<file path="src/rtl/dmem_arbiter.sv">
// ---------------------------------------------------------------------------
// dmem_arbiter
//   Shares one single-port data memory between the CPU MEM stage and a host
//   loader/debug port. The CPU is served combinationally (zero added latency)
//   while the arbiter is IDLE. The host gets bounded bursts in the HOST state.
//   A starvation guard forces a host grant after MAX_WAIT consecutive losses.
//
// Handshake semantics:
//   cpu_req is served in any cycle where cpu_stall is low. While cpu_stall is
//   high the CPU must hold its request unchanged. host_req is held by the host
//   until granted. Every cycle with host_req & host_gnt is exactly one host
//   access. host_rvalid pulses for one cycle, the cycle after a host read,
//   with the data in host_rdata.
//
// Ports:
//   clock, reset          : clock and synchronous active-high reset
//   cpu_req/we/addr/wdata : CPU access request (MEM stage)
//   cpu_stall, cpu_rdata  : CPU hold, and read data passed straight through
//   host_req/we/addr/wdata: host access request
//   host_gnt              : high in the HOST state
//   host_rdata/rvalid     : registered host read data and its valid pulse
//   mem_addr/wdata/we     : memory port
//   mem_rdata             : combinational memory read data
//   stat_stall_cycles     : CPU stall cycle counter (zero unless stats are built)
//   stat_host_acc         : host access counter (zero unless stats are built)
//   dbg_state             : current arbiter state (0 = IDLE, 1 = HOST)
//
// Optional build macro: DMEM_ARB_STATS_EN enables the saturating statistics
// counters. Without it both stat ports are tied to zero.
// ---------------------------------------------------------------------------
module dmem_arbiter #(
  parameter int AW        = 16,
  parameter int DW        = 16,
  parameter int MAX_BURST = 8,
  parameter int MAX_WAIT  = 4
) (
  input  logic          clock,
  input  logic          reset,
  input  logic          cpu_req,
  input  logic          cpu_we,
  input  logic [AW-1:0] cpu_addr,
  input  logic [DW-1:0] cpu_wdata,
  output logic          cpu_stall,
  output logic [DW-1:0] cpu_rdata,
  input  logic          host_req,
  input  logic          host_we,
  input  logic [AW-1:0] host_addr,
  input  logic [DW-1:0] host_wdata,
  output logic          host_gnt,
  output logic [DW-1:0] host_rdata,
  output logic          host_rvalid,
  output logic [AW-1:0] mem_addr,
  output logic [DW-1:0] mem_wdata,
  output logic          mem_we,
  input  logic [DW-1:0] mem_rdata,
  output logic [15:0]   stat_stall_cycles,
  output logic [15:0]   stat_host_acc,
  output logic          dbg_state
);

  localparam int BW = $clog2(MAX_BURST + 1);
  localparam int WW = $clog2(MAX_WAIT + 1);
  localparam logic [BW-1:0] BURST_MAX = BW'(MAX_BURST);
  localparam logic [WW-1:0] WAIT_LAST = WW'(MAX_WAIT - 1);

  typedef enum logic {
    ST_IDLE = 1'b0,
    ST_HOST = 1'b1
  } state_t;

  state_t        r_state;
  state_t        w_state_nxt;
  logic [BW-1:0] r_burst_cnt;
  logic [BW-1:0] w_burst_nxt;
  logic [BW-1:0] w_burst_inc;
  logic [WW-1:0] r_wait_cnt;
  logic [WW-1:0] w_wait_nxt;
  logic [DW-1:0] r_host_rdata;
  logic          r_host_rvalid;
  logic          w_serve_cpu;
  logic          w_serve_host;

  // Exactly one requester can own the port: the CPU only in IDLE, the host
  // only in HOST.
  assign w_serve_cpu  = (r_state == ST_IDLE) && cpu_req;
  assign w_serve_host = (r_state == ST_HOST) && host_req;

  // The count after this cycle's host access. It saturates, so a host that is
  // never asked to yield keeps streaming.
  assign w_burst_inc = (r_burst_cnt >= BURST_MAX) ? BURST_MAX
                                                  : r_burst_cnt + BW'(1);

  // State register.
  always_ff @(posedge clock) begin
    if (reset) begin
      r_state     <= ST_IDLE;
      r_burst_cnt <= '0;
      r_wait_cnt  <= '0;
    end else begin
      r_state     <= w_state_nxt;
      r_burst_cnt <= w_burst_nxt;
      r_wait_cnt  <= w_wait_nxt;
    end
  end

  // Next-state logic.
  always_comb begin
    w_state_nxt = r_state;
    w_burst_nxt = r_burst_cnt;
    w_wait_nxt  = r_wait_cnt;
    case (r_state)
      ST_IDLE: begin
        if (host_req) begin
          if (!cpu_req) begin
            w_state_nxt = ST_HOST;
            w_wait_nxt  = '0;
          end else if (r_wait_cnt == WAIT_LAST) begin
            // Host has lost MAX_WAIT times in a row. The CPU is still served
            // this cycle, but the host owns the port from the next cycle.
            w_state_nxt = ST_HOST;
            w_wait_nxt  = '0;
          end else begin
            w_wait_nxt = r_wait_cnt + WW'(1);
          end
        end else begin
          w_wait_nxt = '0;
        end
      end
      ST_HOST: begin
        if (!host_req) begin
          w_state_nxt = ST_IDLE;
          w_burst_nxt = '0;
        end else if (cpu_req && (w_burst_inc >= BURST_MAX)) begin
          // The access in this cycle completes, then the CPU gets the port.
          w_state_nxt = ST_IDLE;
          w_burst_nxt = '0;
        end else begin
          w_burst_nxt = w_burst_inc;
        end
      end
      default: begin
        w_state_nxt = ST_IDLE;
        w_burst_nxt = '0;
        w_wait_nxt  = '0;
      end
    endcase
  end

  // Output logic. The strobes are gated with reset so that a reset arriving
  // mid-burst blocks the write in that very cycle.
  always_comb begin
    cpu_stall = 1'b0;
    host_gnt  = 1'b0;
    mem_we    = 1'b0;
    mem_addr  = host_addr;
    mem_wdata = host_wdata;
    if (w_serve_cpu) begin
      mem_addr  = cpu_addr;
      mem_wdata = cpu_wdata;
    end
    if (!reset) begin
      host_gnt  = (r_state == ST_HOST);
      cpu_stall = (r_state == ST_HOST) && cpu_req;
      if (w_serve_cpu) begin
        mem_we = cpu_we;
      end else if (w_serve_host) begin
        mem_we = host_we;
      end
    end
  end

  // Host read data capture.
  always_ff @(posedge clock) begin
    if (reset) begin
      r_host_rdata  <= '0;
      r_host_rvalid <= 1'b0;
    end else begin
      r_host_rvalid <= w_serve_host && !host_we;
      if (w_serve_host && !host_we) begin
        r_host_rdata <= mem_rdata;
      end
    end
  end

  assign cpu_rdata   = mem_rdata;
  assign host_rdata  = r_host_rdata;
  assign host_rvalid = r_host_rvalid;
  assign dbg_state   = r_state;

`ifdef DMEM_ARB_STATS_EN
  logic [15:0] r_stat_stall;
  logic [15:0] r_stat_host;

  always_ff @(posedge clock) begin
    if (reset) begin
      r_stat_stall <= '0;
      r_stat_host  <= '0;
    end else begin
      if (cpu_stall && (r_stat_stall != 16'hFFFF)) begin
        r_stat_stall <= r_stat_stall + 16'd1;
      end
      if (w_serve_host && (r_stat_host != 16'hFFFF)) begin
        r_stat_host <= r_stat_host + 16'd1;
      end
    end
  end

  assign stat_stall_cycles = r_stat_stall;
  assign stat_host_acc     = r_stat_host;
`else
  assign stat_stall_cycles = 16'd0;
  assign stat_host_acc     = 16'd0;
`endif

endmodule
</file>
<file path="config.mk">
export PLATFORM = asap7
export DESIGN_NAME = dmem_arbiter
export DESIGN_NICKNAME = d
export VERILOG_FILES = /design/src/rtl/dmem_arbiter.sv
export SDC_FILE = /design/constraint.sdc
export NUM_CORES = 1
export LEC_CHECK = 0
export BUFFER_PORTS_ARGS = -buffer_cell BUFx3_ASAP7_75t_R
export CAP_MARGIN = 40
export CORE_MARGIN = 1.2
export CORE_UTILIZATION = 35
export CORNER = BC
export DETAILED_ROUTE_END_ITERATION = 12
export PLACE_DENSITY = 0.72
export SYNTH_ARGS = -nofsm -noshare
export SYNTH_HDL_FRONTEND = slang
export SYNTH_SLANG_ARGS = --single-unit
</file>
<file path="constraint.sdc">
# times in ps, capacitances in fF
create_clock -name clock -period 170 [get_ports clock]
set_input_delay 8.5 -clock clock [delete_from_list [all_inputs] [get_ports clock]]
set_output_delay 8.5 -clock clock [all_outputs]
set_load 1 [all_outputs]
</file>
Word level (Yosys, flattened, before mapping)
Index checks and enable logic that the tools add are counted.
Word-level totals
  logic and storage cells: 36
  bits in registers: 25
  bits of input ports: 86
Cells by class
  reductions and logical operators: 6
  add/sub/neg operators: 2
  bitwise operators: 1
  $lt $le $gt $ge: 2
  mux-type cells: 19
  equal/unequal tests: 1
Operators by type and width (number)
  16-bit two-way mux: 2
  4-bit two-way mux: 3
  1-bit two-way mux: 10
  3-bit two-way mux: 3
  4-bit greater-or-equal comparator, second input constant: 2
  1-bit logical AND: 5
  4-bit by 1-bit adder with 4-bit output, second input constant: 1
  3-bit by 1-bit adder with 3-bit output, second input constant: 1
  3-bit by 2-bit == test with 1-bit output, second input constant: 1
  1-bit case mux with 2 select lines: 1
  1-bit zero test: 1
  1-bit inverter: 1

Depth between registers and ports, before layout
  depth in word-level cells: 7
  gate-level depth with buffers: 5
  gate-level depth less buffers: 3

Least setup slack after synthesis
OpenSTA, ideal clock, no wires.
  path type: register to register
  from: reg r_state (netlist: dbg_state)
  to: reg r_host_rdata[15] (netlist: host_rdata[15])
  cell stages (with the launch flop): 5
  setup time: 15.2 ps
  setup slack: 28.7 ps
  period minus slack after synthesis: 141.3 ps
  arrival: 126.1 ps
  required time: 154.8 ps
  path through: DFFHQNx1 -> INVx4 -> AND3x4 -> BUFx6f -> OA211x2
Between the ends
  longest elaborated chain between the ends: 2
Ends and longest elaborated chain
  start: declaration: RTL line 71  | state_t r_state;
  start signal: assignment: RTL line 100  | r_state <= w_state_nxt;
  1-bit logical AND: RTL line 86  | assign w_serve_host = (r_state == ST_HOST) && host_req;
  1-bit logical AND: RTL line 179  | if (w_serve_host && !host_we) begin
  end signal: assignment: RTL line 180  | r_host_rdata <= mem_rdata;
  end: declaration: RTL line 78  | logic [DW-1:0] r_host_rdata;
Every way passes these cells.
A chain may end at the register's enable or synchronous reset.

Worst setup path after layout
  from: reg r_state (netlist: dbg_state)
  to: out mem_wdata[9]
Between the ends
  longest elaborated chain between the ends: 3
Ends and longest elaborated chain
  1-bit inverter
  1-bit logical AND: RTL line 85  | assign w_serve_cpu = (r_state == ST_IDLE) && cpu_req;
  16-bit two-way mux: RTL line 157  | if (w_serve_cpu) begin
  end: declaration: RTL line 53  | output logic [DW-1:0] mem_wdata,
Every way passes these cells.

==> run_results.csv <==
group,metric,value,unit
worst_setup_path,worstPathArrival,176,ps
flow_run,maxCapViolCount,0,
synth,avgSynthCellArea,0.108,µm²
power_and_ir_drop,powerDensity,15000,nW/µm²
hold_path,hold_depth,4,
floorplan,die_height,11.1,µm
sta,max_freq,5.43,GHz
sta,hold_slack,4.96,ps
worst_setup_path,worstSetupPathType,"reg2out",
finish,drive_above_1_share,54.5,%
detailed_routing,vias_per_cell,6.06,
synth,synth.most_common_cell,"BUFx2",
sta,tns,-418,ps
global_route,grt_pass1_vias,2529,
global_route,grt_overflow,0,
worst_setup_path,reg2regPathDepth,5,
sta,rsz0062_at_grt,"true",
finish,diodes,0,
detailed_routing,routedWlPerCell,1.92,µm
synth,synth_area_leaders,"DFFHQNx1, BUFx2, AND3x1, AO21x1, OA211x2",
synth,synth-compound-area-share,22.1,%
floorplan,fp-row-count,31,
finish,nets,472,
cts,clk_pin_slew,30,ps
detailed_routing,drc,0,
synth,synth_xor_area_share,1.21,%
worst_setup_path,path_cells,"BUFx10, NAND2x2, BUFx4f, AO21x1, BUFx3",
placed_design,gp_congestion,0.516,
power_and_ir_drop,p_leak,27.2,nW
cts,ctsRootBufferMaster,"BUFx2",
finish,fill_cells,424,
sta,slew_violations,0,
placed_design,port_buffers,154,
hold_path,hold_path.class,"in2reg",
floorplan,core-area,72.3,µm²
floorplan,initial_utilization,36.8,%
detailed_routing,drt_iter0_drc,30,
detailed_routing,ant_nets,0,
synth,yosys.cell_types.count,27,
sta,setup_slack,-14.0,ps
sta,min_period,184,ps
outcome,violations,"negative setup slack",
worst_setup_path,crit_path_end_kind,"output pin",
finish,finalCoreUtilization,55.7,%
global_route,gr-usage-all-layers,7.80,%
placed_design,place_hpwl,675,µm
synth,netlist_area,26.6,µm²
global_route,grt_max_degree,41,
synth,synth_area_leader_cell,"DFFHQNx1",
sta,hold_viol,0,
floorplan,die_x,11.1,µm
cts,clock-sinks,25,
sta,finalCritPeriodShare,108,%
synth,yosysWarningCount,1,
floorplan,ioPinCount,187,
cts,clockBufferDepth,2,
synth,async_flop_share,0,%
synth,synth_fa_ha_area_share,0,%
sta,setup_violations,33,
finish,postLayoutCellArea,40.3,µm²
synth,ys_ff_latch,25,
detailed_routing,dr.pass1.iters,3,
synth,synth_common_cells,"BUFx2, AND3x1, AO21x1",
outcome,status,"finished with violations",
cts,ctsHtreeMaxLevel,1,
power_and_ir_drop,ir_drop,3.89,mV
finish,syn_to_final_growth,51.6,%
detailed_routing,vias,2710,
synth,synth_comb_area_leader,"buffers and inverters",
cts,cts_tree,"done",
floorplan,dieArea,124,µm²
placed_design,placed_area,38.4,µm²
worst_setup_path,crit_slowest_cell,"DFFHQNx1",
synth,ys.flop_type,"DFFHQNx1",
synth,yosys.area_share.simple,24.2,%
cts,clkLatencyLatePin,36,ps
sta,relSlewSlack,69.4,%
worst_setup_path,cp-start-kind,"flop",
sta,fin_worst_skew,2.80,ps
worst_setup_path,crit_fanout,6,
detailed_routing,wl,859,µm
worst_setup_path,required,162,ps
worst_setup_path,slowest_delay,52,ps
synth,synth_seq_area_share,27.4,%
global_route,grt_pass1_wl,1270,µm
synth,synth_top_area_share,27.4,%
synth,postSynthCellCount,246,
cts,cts_made_buffers,3,
sta,worst_pin_slew,98.0,ps
-- cells in the final DEF (no fill, tap or decap), drive strengths merged --
cell type | netlist | routed
OA21 | 1 | 1
NOR2 | 1 | 1
INV | 25 | 25
OA211 | 21 | 21
BUF | 67 | 175
AND3 | 38 | 38
AND2 | 4 | 4
TIELO | 1 | 32
OAI21 | 1 | 1
NAND2 | 3 | 3
DFFHQN | 25 | 25
AO21 | 34 | 34
XOR2 | 2 | 2
OA31 | 1 | 1
OR5 | 1 | 1
AND4 | 2 | 2
OR3 | 3 | 3
OR4 | 16 | 16
-- repair_timing --
item | CTS | global route
pin swaps | 1 | 5
endpoints found under the hold margin | 1 | 1
gates resized for setup | 8 | 5
endpoints found under the setup margin | 34 | 34
hold buffers | 2 | 1
gates cloned | 3 | 1
setup buffers | 5 | 0
-- stage by stage --
step	power, W	instances	setup WS (ps)
2_1_floorplan	0.000369	277	28.7
3_3_place_gp	0.000467	431	22.3
3_5_place_dp	0.000468	431	20.7
4_1_cts	0.000605	445	-13.4
5_1_grt	0.000623	447	-20.5
6_report	0.000605	447	-14.0
-- cell type report --
| type | count | area (µm²) | share of cell area [%] |
|---|---|---|---|
| Tie cell | 32 | 1.40 | 3.47 |
| Sequential cell | 25 | 7.29 | 18.1 |
| Tap cell | 62 | 1.81 | 4.49 |
| Timing Repair Buffer | 171 | 15.5 | 38.4 |
| Inverter | 25 | 1.21 | 3.00 |
| Clock buffer | 4 | 0.452 | 1.12 |
| Multi-Input combinational cell | 128 | 12.7 | 31.5 |
-- sequential cells by signal, summed over array words and instances, names as in the netlist --
name and cells:
r_wait_cnt 3, dbg_state 1, r_burst_cnt 4, host_rdata 16, host_rvalid 1
-- worst max-delay path: cells and delay by family, from the launching register on --
family	cells	cell delay [ps]
flops	1	52
compound gates	1	15
simple gates	1	14
buf+inv	3	57
-- report_power, final --
part,internal [W],leakage (nW),switching (W),total (W)
registers,0.000228,4.11,0.00000367,0.000232
logic,0.000150,22.8,0.0000910,0.000241
clock network,0.0000642,0.359,0.0000682,0.000132
-- kinds of logic (layout without fill, tap and decap cells) --
group	Yosys count	in the layout
AO/OA/AOI/OAI	58	58
XOR/XNOR	2	2
buffers and inverters	92	200
flip-flops	25	25
other	1	32
AND/OR/NAND/NOR	68	68
-- final timing paths --
kind                     to           start  slack (ps)
max            mem_wdata[9]       dbg_state         -14
max reg2reg  r_burst_cnt[2]       dbg_state           7
min          r_burst_cnt[3]           reset           5
min reg2reg  r_burst_cnt[3]  r_burst_cnt[3]          49
-- layer usage --
| metal | vias to the layer above | track usage, % | wire length, µm |
|---|---|---|---|
| M5 | 0 | 3.60 | 69 |
| M7 | - | 0 | 0 |
| M1 | 1050 | - | - |
| M4 | 78 | 4.78 | 150 |
| M6 | 0 | 0 | 0 |
| M3 | 243 | 13.3 | 334 |
| M2 | 1339 | 16.9 | 306 |
No activity file was read; power rests on OpenSTA's default activity.
